$ cat src/rtl/hit_engine_pkg.sv
// hit_engine_pkg: shared colour codes, FSM states and event kinds for hp_hit_engine
package hit_engine_pkg;
  localparam logic [2:0] COLOR_INERT = 3'd0;
  localparam logic [2:0] COLOR_HEAL  = 3'd2;
  typedef enum logic [1:0] {IDLE, SCAN, APPLY} state_e;
  // Prefixed so they do not collide with the HEAL parameter of the top module.
  typedef enum logic [1:0] {EV_NONE, EV_DAMAGE, EV_HEAL} kind_e;
endpackage

$ cat src/rtl/hp_hit_engine_box_overlap.sv
// box_overlap: combinational axis-aligned box overlap test.
//   ax_i/ay_i/aw_i/ah_i : box A origin and size
//   bx_i/by_i/bw_i/bh_i : box B origin and size
//   hit_o               : boxes overlap (edge contact and empty boxes do not count)
module box_overlap #(
  parameter int COORD_W = 8
) (
  input  logic [COORD_W-1:0] ax_i,
  input  logic [COORD_W-1:0] ay_i,
  input  logic [COORD_W-1:0] aw_i,
  input  logic [COORD_W-1:0] ah_i,
  input  logic [COORD_W-1:0] bx_i,
  input  logic [COORD_W-1:0] by_i,
  input  logic [COORD_W-1:0] bw_i,
  input  logic [COORD_W-1:0] bh_i,
  output logic               hit_o
);
  // One extra bit on the far edges so boxes near the top of the range do not wrap.
  always_comb
    hit_o = (|aw_i) && (|ah_i) && (|bw_i) && (|bh_i) &&
            ({1'b0, ax_i} < {1'b0, bx_i} + {1'b0, bw_i}) &&
            ({1'b0, bx_i} < {1'b0, ax_i} + {1'b0, aw_i}) &&
            ({1'b0, ay_i} < {1'b0, by_i} + {1'b0, bh_i}) &&
            ({1'b0, by_i} < {1'b0, ay_i} + {1'b0, ah_i});
endmodule

$ cat src/rtl/hp_hit_engine.sv
// hp_hit_engine: per-frame bullet scan against the player box, driving saturating HP and death.
//   Optional feature macro: HP_HIT_ENGINE_HEAL_EN (heal-colour bullets restore HP).
//   clk, reset_n           : clock, asynchronous active-low reset
//   tick, start, hp_restore: game tick strobe, scan request, HP reload
//   player_*               : player box (snapshotted at start)
//   bullet_*               : packed slot arrays, slot i at [i*W +: W]
//   hp, dead               : current HP, sticky zero-HP flag
//   busy, done             : scan in progress, one-cycle completion pulse
//   hit_pulse, heal_pulse  : one-cycle applied-event pulses
//   hit_index              : slot of the last applied event
module hp_hit_engine
  import hit_engine_pkg::*;
#(
  parameter int N_BULLETS    = 8,
  parameter int COORD_W      = 8,
  parameter int HP_W         = 8,
  parameter int HP_MAX       = 100,
  parameter int DMG          = 5,
  parameter int HEAL         = 3,
  parameter int IFRAME_TICKS = 10,
  localparam int IW = (N_BULLETS > 1) ? $clog2(N_BULLETS) : 1
) (
  input  logic                   clk,
  input  logic                   reset_n,
  input  logic                   tick,
  input  logic                   start,
  input  logic                   hp_restore,
  input  logic [COORD_W-1:0]     player_x,
  input  logic [COORD_W-1:0]     player_y,
  input  logic [COORD_W-1:0]     player_w,
  input  logic [COORD_W-1:0]     player_h,
  input  logic [N_BULLETS*COORD_W-1:0] bullet_x,
  input  logic [N_BULLETS*COORD_W-1:0] bullet_y,
  input  logic [N_BULLETS*COORD_W-1:0] bullet_w,
  input  logic [N_BULLETS*COORD_W-1:0] bullet_h,
  input  logic [N_BULLETS*3-1:0] bullet_color,
  input  logic [N_BULLETS-1:0]   bullet_valid,
  output logic [HP_W-1:0]        hp,
  output logic                   dead,
  output logic                   busy,
  output logic                   done,
  output logic                   hit_pulse,
  output logic                   heal_pulse,
  output logic [IW-1:0]          hit_index
);
  localparam int IFW = (IFRAME_TICKS > 1) ? $clog2(IFRAME_TICKS + 1) : 1;
  state_e state_q;
  kind_e pend_q, slot_kind, ev_kind;
  logic [COORD_W-1:0] px_q, py_q, pw_q, ph_q;
  logic [IW-1:0] idx_q, pend_idx_q, hit_index_q, ev_idx;
  logic [HP_W-1:0] hp_q, hp_d, hp_sub, hp_add;
  logic [IFW-1:0] iframe_q, iframe_d;
  logic [2:0] slot_color;
  logic ovl, qual, last, dmg_ok, heal_ok, dead_q, dead_d;
  logic busy_q, done_q, hit_pulse_q, heal_pulse_q;
  box_overlap #(.COORD_W(COORD_W)) u_ovl (
    .ax_i(px_q), .ay_i(py_q), .aw_i(pw_q), .ah_i(ph_q),
    .bx_i(bullet_x[idx_q*COORD_W +: COORD_W]),
    .by_i(bullet_y[idx_q*COORD_W +: COORD_W]),
    .bw_i(bullet_w[idx_q*COORD_W +: COORD_W]),
    .bh_i(bullet_h[idx_q*COORD_W +: COORD_W]),
    .hit_o(ovl)
  );
  always_comb begin
    slot_color = bullet_color[idx_q*3 +: 3];
    qual = bullet_valid[idx_q] && (slot_color != COLOR_INERT) && ovl;
`ifdef HP_HIT_ENGINE_HEAL_EN
    slot_kind = (slot_color == COLOR_HEAL) ? EV_HEAL : EV_DAMAGE;
`else
    slot_kind = EV_DAMAGE;
`endif
    last = (state_q == SCAN) && (idx_q == IW'(N_BULLETS - 1));
    // The final slot is resolved in the same cycle the update is committed.
    ev_kind = (pend_q != EV_NONE) ? pend_q : (qual ? slot_kind : EV_NONE);
    ev_idx = (pend_q != EV_NONE) ? pend_idx_q : idx_q;
    dmg_ok = last && (ev_kind == EV_DAMAGE) && (iframe_q == '0) && !dead_q && !hp_restore;
    hp_sub = (hp_q > HP_W'(DMG)) ? hp_q - HP_W'(DMG) : '0;
`ifdef HP_HIT_ENGINE_HEAL_EN
    heal_ok = last && (ev_kind == EV_HEAL) && !dead_q && !hp_restore;
    hp_add = ({1'b0, hp_q} + (HP_W+1)'(HEAL) >= (HP_W+1)'(HP_MAX)) ? HP_W'(HP_MAX) : hp_q + HP_W'(HEAL);
`else
    heal_ok = 1'b0;
    hp_add = hp_q;
`endif
    hp_d = hp_restore ? HP_W'(HP_MAX) : dmg_ok ? hp_sub : heal_ok ? hp_add : hp_q;
    iframe_d = hp_restore ? '0 : dmg_ok ? IFW'(IFRAME_TICKS) :
               (tick && (iframe_q != '0)) ? iframe_q - IFW'(1) : iframe_q;
    dead_d = !hp_restore && (dead_q || (hp_d == '0));
  end
`ifndef HP_HIT_ENGINE_HEAL_EN
  logic unused_heal;
  assign unused_heal = |HEAL;
`endif
  always_ff @(posedge clk or negedge reset_n) begin
    if (!reset_n) begin
      state_q <= IDLE;
      pend_q <= EV_NONE;
      pend_idx_q <= '0;
      idx_q <= '0;
      {px_q, py_q, pw_q, ph_q} <= '0;
      hp_q <= HP_W'(HP_MAX);
      iframe_q <= '0;
      dead_q <= 1'b0;
      busy_q <= 1'b0;
      done_q <= 1'b0;
      hit_pulse_q <= 1'b0;
      heal_pulse_q <= 1'b0;
      hit_index_q <= '0;
    end else begin
      hp_q <= hp_d;
      iframe_q <= iframe_d;
      dead_q <= dead_d;
      done_q <= last;
      hit_pulse_q <= dmg_ok;
      heal_pulse_q <= heal_ok;
      if (dmg_ok || heal_ok) hit_index_q <= ev_idx;
      case (state_q)
        IDLE: if (start) begin
          state_q <= SCAN;
          busy_q <= 1'b1;
          idx_q <= '0;
          pend_q <= EV_NONE;
          {px_q, py_q, pw_q, ph_q} <= {player_x, player_y, player_w, player_h};
        end
        SCAN: begin
          if ((pend_q == EV_NONE) && qual) begin
            pend_q <= slot_kind;
            pend_idx_q <= idx_q;
          end
          if (last) state_q <= APPLY;
          else idx_q <= idx_q + IW'(1);
        end
        APPLY: begin
          state_q <= IDLE;
          busy_q <= 1'b0;
        end
        default: state_q <= IDLE;
      endcase
    end
  end
  assign hp = hp_q;
  assign dead = dead_q;
  assign busy = busy_q;
  assign done = done_q;
  assign hit_pulse = hit_pulse_q;
  assign heal_pulse = heal_pulse_q;
  assign hit_index = hit_index_q;
endmodule

$ cat config.mk
export PLATFORM = ihp-sg13g2
export DESIGN_NAME = hp_hit_engine
export DESIGN_NICKNAME = d
export VERILOG_FILES = /design/src/rtl/hit_engine_pkg.sv /design/src/rtl/hp_hit_engine_box_overlap.sv /design/src/rtl/hp_hit_engine.sv
export SDC_FILE = /design/constraint.sdc
export NUM_CORES = 1
export LEC_CHECK = 0
export ABC_AREA = 1
export BUFFER_PORTS_ARGS = -buffer_cell sg13g2_buf_2
export CORE_MARGIN = 22
export CORE_UTILIZATION = 37
export CTS_BUF_LIST = sg13g2_buf_8
export CTS_CLUSTER_SIZE = 4
export DETAILED_ROUTE_END_ITERATION = 16
export SYNTH_ARGS = -nofsm -noshare
export SYNTH_HDL_FRONTEND = slang
export SYNTH_HIERARCHICAL = 1
export SYNTH_SLANG_ARGS = --single-unit
$ cat constraint.sdc
create_clock -name clk -period 3.78 [get_ports clk]
set_input_delay 0.378 -clock clk [delete_from_list [all_inputs] [get_ports clk]]
set_output_delay 0.378 -clock clk [all_outputs]
set_load 0.02 [all_outputs]
==> results of run 1 <==
==> registers in the layout, summed over array words and instances, names as in the netlist, 4 cells and up <==
signal,cells
py_q,8
ph_q,8
hp,8
px_q,8
iframe_q,4
pw_q,8
==> critical path, delay by kind of cell, from the launching register on <==
kind	cells	cell delay [ns]
buffers and inverters	3	0.56
DFF	1	0.21
and+or+nand+nor	25	1.94
xor gates and xnor gates	2	0.27
AOI/OAI and AO/OA	3	0.25
==> layout by cell type (no fill, tap or decap), types with 30 or more instances in the layout <==
master,instances
nand2b_1,82
dfrbpq_1,59
mux2_1,35
nor2_1,81
nand2_2,36
inv_1,126
nor2b_1,30
buf_2,346
nand3_1,66
buf_1,88
o21ai_1,129
a21oi_1,120
nand2_1,167
==> final cells by class <==
cell class                      instances  area, um2  area share
Clock buffer                           17        401      0.0252
Clock inverter                          4       21.8     0.00137
Inverter                              127        700      0.0440
Multi-Input combinational cell        852       8030       0.504
Sequential cell                        60       2940       0.185
Tie cell                                1       7.26    0.000456
Timing Repair Buffer                  437       3820       0.240
==> path summary, 6_finish.rpt <==
kind | end | slack (ns) | cells past startpoint
hold / removal | pend_idx_q[0] | 0.31 | 2
max in group asynchronous | px_q[3] | 2.43 | 5
hold reg to reg | pend_idx_q[0] | 0.31 | 2
min in group asynchronous | hp[5] | 0.45 | 1
setup reg to reg | dead | 0.44 | 33
setup / recovery | dead | 0.44 | 33
==> stage by stage <==
step           cells  setup TNS, ns
4_1_cts         1493              0
3_5_place_dp    1472              0
5_1_grt         1498        -0.0154
2_1_floorplan   1095              0
3_3_place_gp    1472              0
6_report        1498              0
==> Yosys cell counts <==
| library cell | instances |
|---|---|
| a21o_1 | 1 |
| a21oi_1 | 120 |
| a21oi_2 | 2 |
| a221oi_1 | 1 |
| a22oi_1 | 1 |
| and2_1 | 3 |
| buf_1 | 48 |
| buf_2 | 1 |
| buf_4 | 3 |
| buf_8 | 3 |
| dfrbpq_1 | 60 |
| inv_1 | 123 |
| inv_2 | 4 |
| mux2_1 | 35 |
| nand2_1 | 167 |
| nand2_2 | 36 |
| nand2b_1 | 82 |
| nand3_1 | 66 |
| nand3b_1 | 23 |
| nand4_1 | 4 |
| nor2_1 | 81 |
| nor2_2 | 8 |
| nor2b_1 | 30 |
| nor2b_2 | 2 |
| nor3_1 | 10 |
| nor3_2 | 2 |
| nor4_1 | 8 |
| nor4_2 | 1 |
| o21ai_1 | 129 |
| or2_1 | 5 |
| or2_2 | 1 |
| tielo | 1 |
| xnor2_1 | 9 |
| xor2_1 | 25 |
==> kinds of logic (layout without fill, tap and decap cells) <==
| logic type | Yosys count | after routing | share of synthesized area |
|---|---|---|---|
| AO/OA/AOI/OAI | 254 | 254 | 0.192 |
| XOR/XNOR | 34 | 34 | 0.0406 |
| buffers and inverters | 182 | 585 | 0.0964 |
| flip-flops | 60 | 60 | 0.242 |
| multiplexers | 35 | 35 | 0.0523 |
| other | 1 | 1 | 0.000598 |
| AND/OR/NAND/NOR | 529 | 529 | 0.376 |
==> what timing repair did <==
| item | CTS | global route |
|---|---|---|
| setup buffers | 0 | 5 |
| endpoints found under the hold margin | 0 | 0 |
| resized for setup | 0 | 5 |
| setup endpoints to repair | 0 | 9 |
==> metal layers <==
| layer | GRT usage | vias up |
|---|---|---|
| Metal4 | 0.00469 | 2 |
| Metal3 | 0.169 | 190 |
| Metal2 | 0.271 | 3862 |
| Metal1 | - | 4396 |
| Metal5 | 0 | - |
==> impl_metrics.sql, run 1 <==
INSERT INTO impl_metrics (metric_group, metric, value, unit) VALUES
('setup_path', 'worst-setup-path-type', 'flip-flop to flip-flop', ''),
('routing', 'via_per_inst', '5.64', ''),
('sta', 'finalHoldViolations', '0', ''),
('sta', 'final-setup-viol-count', '0', ''),
('logic_synthesis', 'yosysTopAreaCell', 'dfrbpq_1', ''),
('clock_tree', 'clk_path_buf_depth', '2', ''),
('floorplanning', 'rows', '47', ''),
('routing', 'via_count', '8450', ''),
('sta', 'timing.clock.skew', '0.00425', 'ns'),
('clock_tree', 'clock-root-buffer', 'buf_8', ''),
('global_routing', 'grt_start_max_net_pins', '17', ''),
('floorplanning', 'taps', '0', ''),
('cells_and_area', 'diodes', '0', ''),
('routing', 'detailedRoute.firstPassIterationCount', '5', ''),
('logic_synthesis', 'syn-num-nets', '1420', ''),
('global_routing', 'initial_antenna_violation_count', '0', ''),
('setup_path', 'worst_path_max_delay_cell', 'nand3b_1', ''),
('logic_synthesis', 'synth_top_area_frac', '0.242', ''),
('outcome', 'outcome', 'finished with violations', ''),
('logic_synthesis', 'synthTopCellsByArea', 'dfrbpq_1 24%, nand2_1 10%, o21ai_1 9.6%', ''),
('setup_path', 'critPathLaunchType', 'flip-flop', ''),
('setup_path', 'critPathRequiredTime', '3.89', 'ns'),
('routing', 'number_of_violations_reported_at_the_end_of_detailed_routing_iteration_0', '485', ''),
('setup_path', 'largest_driver_fanout_on_the_critical_path', '7', ''),
('floorplanning', 'die_h', '225', 'um'),
('setup_path', 'critical_path_arrival', '3.45', 'ns'),
('floorplanning', 'floorplan.die.width', '225', 'um'),
('sta', 'final.min_clock_period', '3.34', 'ns'),
('logic_synthesis', 'synth_warnings', '4', ''),
('flow_run', 'maxCapViolations', '0', ''),
('floorplanning', 'floorplan.io_pins', '341', ''),
('routing', 'detail_route.wl_per_cell', '28.3', 'um'),
('floorplanning', 'floorplan.core_area', '32100', 'um2'),
('placement', 'hpwl', '37.5', 'mm'),
('floorplanning', 'start_util', '0.378', ''),
('cells_and_area', 'drive_above_1_share', '0.283', ''),
('clock_tree', 'cts.htree.levels', '4', ''),
('clock_tree', 'cts_tree', 'built', ''),
('routing', 'drt_total_wl', '42.4', 'mm'),
('sta', 'hold_slack', '0.306', 'ns'),
('global_routing', 'grt_pass1_wl', '61.0', 'mm'),
('logic_synthesis', 'mappedNetlistArea', '12100', 'um2'),
('placement', 'place.port_buffers', '339', ''),
('setup_path', 'critPathLaunch', 'idx_q[2]', ''),
('setup_path', 'cp_slowest_stage_delay', '0.24', 'ns'),
('routing', 'metal4WireLength', '1.59', 'mm'),
('clock_tree', 'worstSkewPairLatency', '0.22', 'ns'),
('clock_tree', 'cts_made_buffers', '17', ''),
('logic_synthesis', 'syn_inst', '1095', ''),
('placement', 'place.gp.congestion', '0.648', ''),
('sta', 'worst_slew_pin_slew', '0.434', 'ns'),
('sta', 'fmaxAchievable', '299', 'MHz'),
('logic_synthesis', 'netlist-cell-type-count', '34', ''),
('global_routing', 'overall_global_routing_usage', '0.108', ''),
('sta', 'worst_slew_margin_relative_to_its_limit', '0.827', ''),
('global_routing', 'globalRouteOverflowTotal', '0', ''),
('routing', 'drt_drc_violations_left', '0', ''),
('placement', 'place_ws', '0.285', 'ns'),
('setup_path', 'end_kind', 'flip-flop', ''),
('global_routing', 'first_global_vias', '8262', ''),
('logic_synthesis', 'synth.avg_cell_area', '11.1', 'um2'),
('cells_and_area', 'final_core_util', '0.495', ''),
('cells_and_area', 'n_fill_cell', '2121', ''),
('sta', 'number_of_max_fanout_violations_in_the_final_report', '1', ''),
('routing', 'remaining_number_of_nets_flagged_by_the_antenna_check_after_routing', '0', ''),
('outcome', 'failed_checks', 'fanout limit', ''),
('routing', 'wl_metal2', '22.3', 'mm'),
('setup_path', 'critical_path.reg2reg.startpoint', 'idx_q[2]', ''),
('cells_and_area', 'syn_to_final_growth', '31.1', '%'),
('floorplanning', 'die_outline_area', '50700', 'um2'),
('setup_path', 'crit_top_cell', 'nand2_2', '');
Power of run 1 is not shown: default switching activity piles up to over one toggle a cycle in this logic, so the estimate is an artifact.
==> inputs of run 2 (changes only) <==
Settings changed: CELL_PAD_IN_SITES_DETAIL_PLACEMENT from default to 1, CELL_PAD_IN_SITES_GLOBAL_PLACEMENT from default to 2, CORE_UTILIZATION 37 to 28, PLACE_DENSITY_LB_ADDON from default to 0.1.
==> run 2 against run 1 <==
Against the previous run: the flow still finishes with violations (fanout limit); setup slack got worse by 0.047 ns; register-to-register slack worse by 0.05 ns; routed wire length rose by 15%; critical path depth increased by 2; core utilization is 12 points lower; largest cell class unchanged.
==> impl_metrics.sql, run 2 (synthesis results as in run 1) <==
INSERT INTO impl_metrics (metric_group, metric, value, unit) VALUES
('cells_and_area', 'layout_common_cells', '351 x buf_2, 165 x nand2_1, 129 x o21ai_1', ''),
('setup_path', 'cp_slowest_stage_delay', '0.29', 'ns'),
('sta', 'final-setup-viol-count', '0', ''),
('sta', 'fmaxAchievable', '295', 'MHz'),
('global_routing', 'grt_pass1_wl', '68.5', 'mm'),
('routing', 'via_count', '8324', ''),
('global_routing', 'initial_antenna_violation_count', '0', ''),
('sta', 'worst_slew_pin_slew', '0.423', 'ns'),
('cells_and_area', 'diodes', '0', ''),
('min_path', 'hold_path_class', 'flip-flop to flip-flop', ''),
('flow_run', 'maxCapViolations', '0', ''),
('clock_tree', 'cts.htree.levels', '4', ''),
('routing', 'detail_route.wl_per_cell', '32.1', 'um'),
('setup_path', 'worst_path_max_delay_cell', 'nand3b_1', ''),
('setup_path', 'crit_top_cell', 'nand2_2', ''),
('global_routing', 'grt_start_max_net_pins', '17', ''),
('clock_tree', 'cts_tree', 'built', ''),
('floorplanning', 'rows', '54', ''),
('floorplanning', 'die_h', '252', 'um'),
('cells_and_area', 'multiInputGateArea', '8030', 'um2'),
('global_routing', 'globalRouteOverflowTotal', '0', ''),
('setup_path', 'worst-setup-path-type', 'flip-flop to flip-flop', ''),
('placement', 'place.gp.congestion', '0.594', ''),
('routing', 'via_per_inst', '5.49', ''),
('sta', 'worst_slew_margin_relative_to_its_limit', '0.831', ''),
('floorplanning', 'start_util', '0.286', ''),
('cells_and_area', 'final_net_count', '1840', ''),
('routing', 'number_of_violations_reported_at_the_end_of_detailed_routing_iteration_0', '371', ''),
('cells_and_area', 'drive_above_1_share', '0.285', ''),
('sta', 'finalHoldViolations', '0', ''),
('setup_path', 'largest_driver_fanout_on_the_critical_path', '8', ''),
('clock_tree', 'clk_pin_slew_worst_paths', '0.03', 'ns'),
('global_routing', 'first_global_vias', '8909', ''),
('cells_and_area', 'layout_commonest_cell', 'buf_2', ''),
('sta', 'layout_worst_path_cycle_share', '0.897', ''),
('floorplanning', 'floorplan.core_area', '42400', 'um2'),
('clock_tree', 'worstSkewPairLatency', '0.22', 'ns'),
('setup_path', 'critical_path.reg2reg.startpoint', 'idx_q[2]', ''),
('clock_tree', 'clk_path_buf_depth', '2', ''),
('placement', 'hpwl', '43.2', 'mm'),
('setup_path', 'timing.reg2reg.setup_slack', '0.39', 'ns'),
('floorplanning', 'die_outline_area', '63600', 'um2'),
('sta', 'rsz0062_at_grt', 'false', ''),
('routing', 'drt_total_wl', '48.6', 'mm'),
('global_routing', 'overall_global_routing_usage', '0.0978', ''),
('clock_tree', 'cts_made_buffers', '17', ''),
('cells_and_area', 'register_cell_area_after_layout', '2940', 'um2'),
('sta', 'final.min_clock_period', '3.39', 'ns'),
('min_path', 'min_path_cells', '2', ''),
('placement', 'postPlaceCellArea', '15500', 'um2'),
('clock_tree', 'cts.sinks', '60', ''),
('cells_and_area', 'syn_to_final_growth', '32.6', '%'),
('outcome', 'outcome', 'finished with violations', ''),
('setup_path', 'critPathLaunchType', 'flip-flop', ''),
('sta', 'timing_max_transition_violations_final', '0', ''),
('setup_path', 'worst_reg_to_reg_path_cell_count', '35', ''),
('setup_path', 'regToRegEndpoint', 'dead', ''),
('floorplanning', 'taps', '0', ''),
('cells_and_area', 'n_fill_cell', '3401', ''),
('routing', 'remaining_number_of_nets_flagged_by_the_antenna_check_after_routing', '0', ''),
('outcome', 'failed_checks', 'fanout limit', ''),
('sta', 'number_of_max_fanout_violations_in_the_final_report', '1', ''),
('placement', 'place.port_buffers', '339', ''),
('min_path', 'worstHoldEndpoint', 'pend_idx_q[0]', ''),
('setup_path', 'end_kind', 'flip-flop', ''),
('floorplanning', 'floorplan.io_pins', '341', ''),
('routing', 'drt_drc_violations_left', '0', ''),
('clock_tree', 'cts_hold_buf', '0', ''),
('cells_and_area', 'postLayoutCellArea', '16100', 'um2'),
('min_path', 'hold_path_startpoint', 'pend_idx_q[0]', ''),
('setup_path', 'critPathRequiredTime', '3.89', 'ns'),
('clock_tree', 'clock-root-buffer', 'buf_8', ''),
('routing', 'detailedRoute.firstPassIterationCount', '4', ''),
('sta', 'timing.setup.tns', '0', 'ns'),
('setup_path', 'critical_path_arrival', '3.50', 'ns'),
('sta', 'timing.clock.skew', '0.00536', 'ns'),
('floorplanning', 'floorplan.die.width', '252', 'um');
## run 2: changes by cell type in the layout (fill, tap and decap cells not counted)
cell and change:
buf_2 +5, buf_1 +12, buf_8 +2, nand2_1 -2, nand2_2 +2
## run 2: worst max path at each step
stage,endpoint,from,slack (ns),depth (start not counted)
finish,dead,idx_q[2],0.39,35
global route,dead,idx_q[2],0.003,35
CTS,dead,idx_q[0],0.16,36
detailed placement,dead,idx_q[0],0.16,36
global placement,dead,idx_q[0],0.28,32
floorplan,dead,idx_q[2],0.85,36
## run 2: area by class of cell
cell class | instances | share of cell area
repair buffers | 456 | 0.248
clock buffers | 17 | 0.0249
multi-input cells | 852 | 0.499
clock inverters | 4 | 0.00135
inverters | 127 | 0.0435
flip-flops and latches | 60 | 0.183
tie cells | 1 | 0.000451
## run 2: timing repair
item,in CTS,in global routing
setup buffers,0,22
resized for setup,0,9
setup endpoints to repair,0,9
## run 2: metrics by stage
step | cells | util | worst slack (ns) | hold slack, ns
finish | 1517 | 0.380 | 0.389 | 0.310
global route | 1517 | 0.380 | 0.00315 | 0.318
CTS | 1495 | 0.375 | 0.163 | 0.301
detailed placement | 1474 | 0.365 | 0.161 | 0.295
global placement | 1474 | 0.365 | 0.280 | 0.294
floorplan | 1095 | - | 0.849 | 0.273
## run 2: worst max-delay path, delay by kind of cell, from the launching register on
family | cells | cell delay [ns]
AND/OR/NAND/NOR | 27 | 2.19
XOR/XNOR | 1 | 0.11
buffers and inverters | 3 | 0.44
flip-flops | 1 | 0.21
AO/OA/AOI/OAI | 4 | 0.34
## run 2: metal layers
layer | up-vias | GRT usage | wire length, um
Metal3 | 62 | 0.152 | 20700
Metal5 | - | 0 | 0
Metal4 | 0 | 0.000814 | 598
Metal1 | 4442 | - | -
Metal2 | 3820 | 0.249 | 27400
Power of run 2 is left out for the same reason.
==> inputs of run 3 (changes only) <==
Settings changed: RECOVER_POWER from default to 25.
==> run 3 against run 2 <==
Against the previous run: the flow still finishes with violations (fanout limit); setup slack barely moved; core utilization barely moved; global-route usage did not move; sequential cell count did not move; hold slack did not move; routed wire length did not move; via count barely moved; fmax did not move; register-to-register slack barely moved; clock skew barely moved; final area barely moved; critical endpoint unchanged; largest cell class unchanged; highest routed layer unchanged.
==> impl_metrics.sql, run 3 (synthesis results as in run 1) <==
INSERT INTO impl_metrics (metric_group, metric, value, unit) VALUES
('sta', 'rsz0062_at_grt', 'false', ''),
('setup_path', 'worst_path_max_delay_cell', 'nand3b_1', ''),
('routing', 'via_count', '8327', ''),
('sta', 'timing.setup.tns', '0', 'ns'),
('clock_tree', 'clk_path_buf_depth', '2', ''),
('routing', 'remaining_number_of_nets_flagged_by_the_antenna_check_after_routing', '0', ''),
('sta', 'timing_max_transition_violations_final', '0', ''),
('clock_tree', 'cts_tree', 'built', ''),
('cells_and_area', 'syn_to_final_growth', '32.6', '%'),
('routing', 'detail_route.wl_per_cell', '32.1', 'um'),
('clock_tree', 'clk_pin_slew_worst_paths', '0.03', 'ns'),
('global_routing', 'first_global_vias', '8909', ''),
('setup_path', 'crit_top_cell', 'nand2_2', ''),
('sta', 'finalHoldViolations', '0', ''),
('setup_path', 'timing.reg2reg.setup_slack', '0.39', 'ns'),
('outcome', 'failed_checks', 'fanout limit', ''),
('floorplanning', 'floorplan.io_pins', '341', ''),
('sta', 'final-setup-viol-count', '0', ''),
('global_routing', 'grt_pass1_wl', '68.5', 'mm'),
('placement', 'hpwl', '43.2', 'mm'),
('clock_tree', 'cts.htree.levels', '4', ''),
('setup_path', 'critical_path_arrival', '3.50', 'ns'),
('clock_tree', 'cts.sinks', '60', ''),
('sta', 'timing.clock.skew', '0.00536', 'ns'),
('cells_and_area', 'layout_common_cells', '348 x buf_2, 165 x nand2_1, 129 x o21ai_1', ''),
('clock_tree', 'cts_hold_buf', '0', ''),
('cells_and_area', 'diodes', '0', ''),
('routing', 'metal4WireLength', '598', 'um'),
('setup_path', 'critPathRequiredTime', '3.89', 'ns'),
('sta', 'final.min_clock_period', '3.39', 'ns'),
('routing', 'drt_total_wl', '48.6', 'mm'),
('flow_run', 'maxCapViolations', '0', ''),
('routing', 'via_per_inst', '5.49', ''),
('sta', 'number_of_max_fanout_violations_in_the_final_report', '1', ''),
('global_routing', 'grt.metal4_usage', '0.000814', ''),
('sta', 'worst_slew_pin_slew', '0.423', 'ns'),
('floorplanning', 'start_util', '0.286', ''),
('sta', 'worst_slew_margin_relative_to_its_limit', '0.831', ''),
('min_path', 'hold_path_class', 'flip-flop to flip-flop', ''),
('sta', 'layout_worst_path_cycle_share', '0.897', ''),
('placement', 'place.gp.congestion', '0.594', ''),
('global_routing', 'initial_antenna_violation_count', '0', ''),
('placement', 'place.port_buffers', '339', ''),
('global_routing', 'globalRouteOverflowTotal', '0', ''),
('cells_and_area', 'drive_above_1_share', '0.283', ''),
('floorplanning', 'die_h', '252', 'um'),
('clock_tree', 'worstSkewPairLatency', '0.22', 'ns'),
('setup_path', 'worst-setup-path-type', 'flip-flop to flip-flop', ''),
('outcome', 'outcome', 'finished with violations', ''),
('routing', 'detailedRoute.firstPassIterationCount', '4', ''),
('floorplanning', 'die_outline_area', '63600', 'um2'),
('sta', 'hold_slack', '0.310', 'ns'),
('setup_path', 'critPathBufInv', '3', ''),
('global_routing', 'gr-max-usage-layer', 'Metal2', ''),
('floorplanning', 'floorplan.die.width', '252', 'um'),
('global_routing', 'globalRoutemetal2Util', '0.249', ''),
('routing', 'drt_drc_violations_left', '0', ''),
('cells_and_area', 'final_net_count', '1840', ''),
('setup_path', 'end_kind', 'flip-flop', ''),
('routing', 'number_of_violations_reported_at_the_end_of_detailed_routing_iteration_0', '370', ''),
('setup_path', 'largest_driver_fanout_on_the_critical_path', '8', ''),
('global_routing', 'overall_global_routing_usage', '0.0978', ''),
('global_routing', 'groute.layer.metal3.usage', '0.152', ''),
('sta', 'fmaxAchievable', '295', 'MHz'),
('setup_path', 'critical-path-top-delay-family', 'simple AND/OR/NAND/NOR gates', ''),
('global_routing', 'grt_start_max_net_pins', '17', ''),
('routing', 'wl_metal2', '27.4', 'mm'),
('floorplanning', 'taps', '0', ''),
('floorplanning', 'rows', '54', ''),
('setup_path', 'cp_slowest_stage_delay', '0.29', 'ns'),
('clock_tree', 'clock-root-buffer', 'buf_8', ''),
('clock_tree', 'cts_made_buffers', '17', ''),
('cells_and_area', 'layout_commonest_cell', 'buf_2', ''),
('routing', 'routed_wire_length_on_metal3', '20.7', 'mm'),
('floorplanning', 'floorplan.core_area', '42400', 'um2'),
('setup_path', 'critPathLaunchType', 'flip-flop', '');
==> run 3: layout make-up <==
| class | count | area (um2) |
|---|---|---|
| Multi-Input combinational cell | 852 | 8030 |
| Clock buffer | 17 | 401 |
| Inverter | 127 | 700 |
| Fill cell | 3404 | 26300 |
| Sequential cell | 60 | 2940 |
| Timing Repair Buffer | 456 | 4000 |
| Tie cell | 1 | 7.26 |
| Clock inverter | 4 | 21.8 |
==> run 3: path summary, 6_finish.rpt <==
kind / start / end / depth (start not counted)
max in group asynchronous: reset_n / px_q[3] / 5
worst min-delay path: pend_idx_q[0] / pend_idx_q[0] / 2
worst max-delay path: idx_q[2] / dead / 35
min in group asynchronous: reset_n / hp[7] / 1
worst min register to register: pend_idx_q[0] / pend_idx_q[0] / 2
worst max register to register: idx_q[2] / dead / 35
==> run 3: worst register-to-register path: cells and delay by family, from the launching register on <==
kind,cells,stage delay (ns)
simple gates,27,2.19
xor+xnor,1,0.11
flops,1,0.21
buf+inv,3,0.44
compound gates,4,0.34
==> run 3: metrics by stage <==
step	std cells	util	setup slack [ns]	instance area (um2)
after floorplan	1095	-	0.849	12100
after global placement	1474	0.365	0.280	15500
after detailed placement	1474	0.365	0.161	15500
after CTS	1495	0.375	0.163	15900
after global routing	1517	0.379	0.00315	16100
final	1517	0.379	0.389	16100
==> run 3: metal layers <==
metal / vias to the layer above / part of all wire
Metal1: 4442 / -
Metal4: 0 / 0.012
Metal3: 62 / 0.43
Metal2: 3823 / 0.56
Metal5: - / 0
==> run 3: repair_timing <==
action / in CTS / in global routing
setup buffers: 0 / 22
endpoints found under the setup margin: 0 / 9
resized for setup: 0 / 9
Power of run 3 is left out for the same reason.
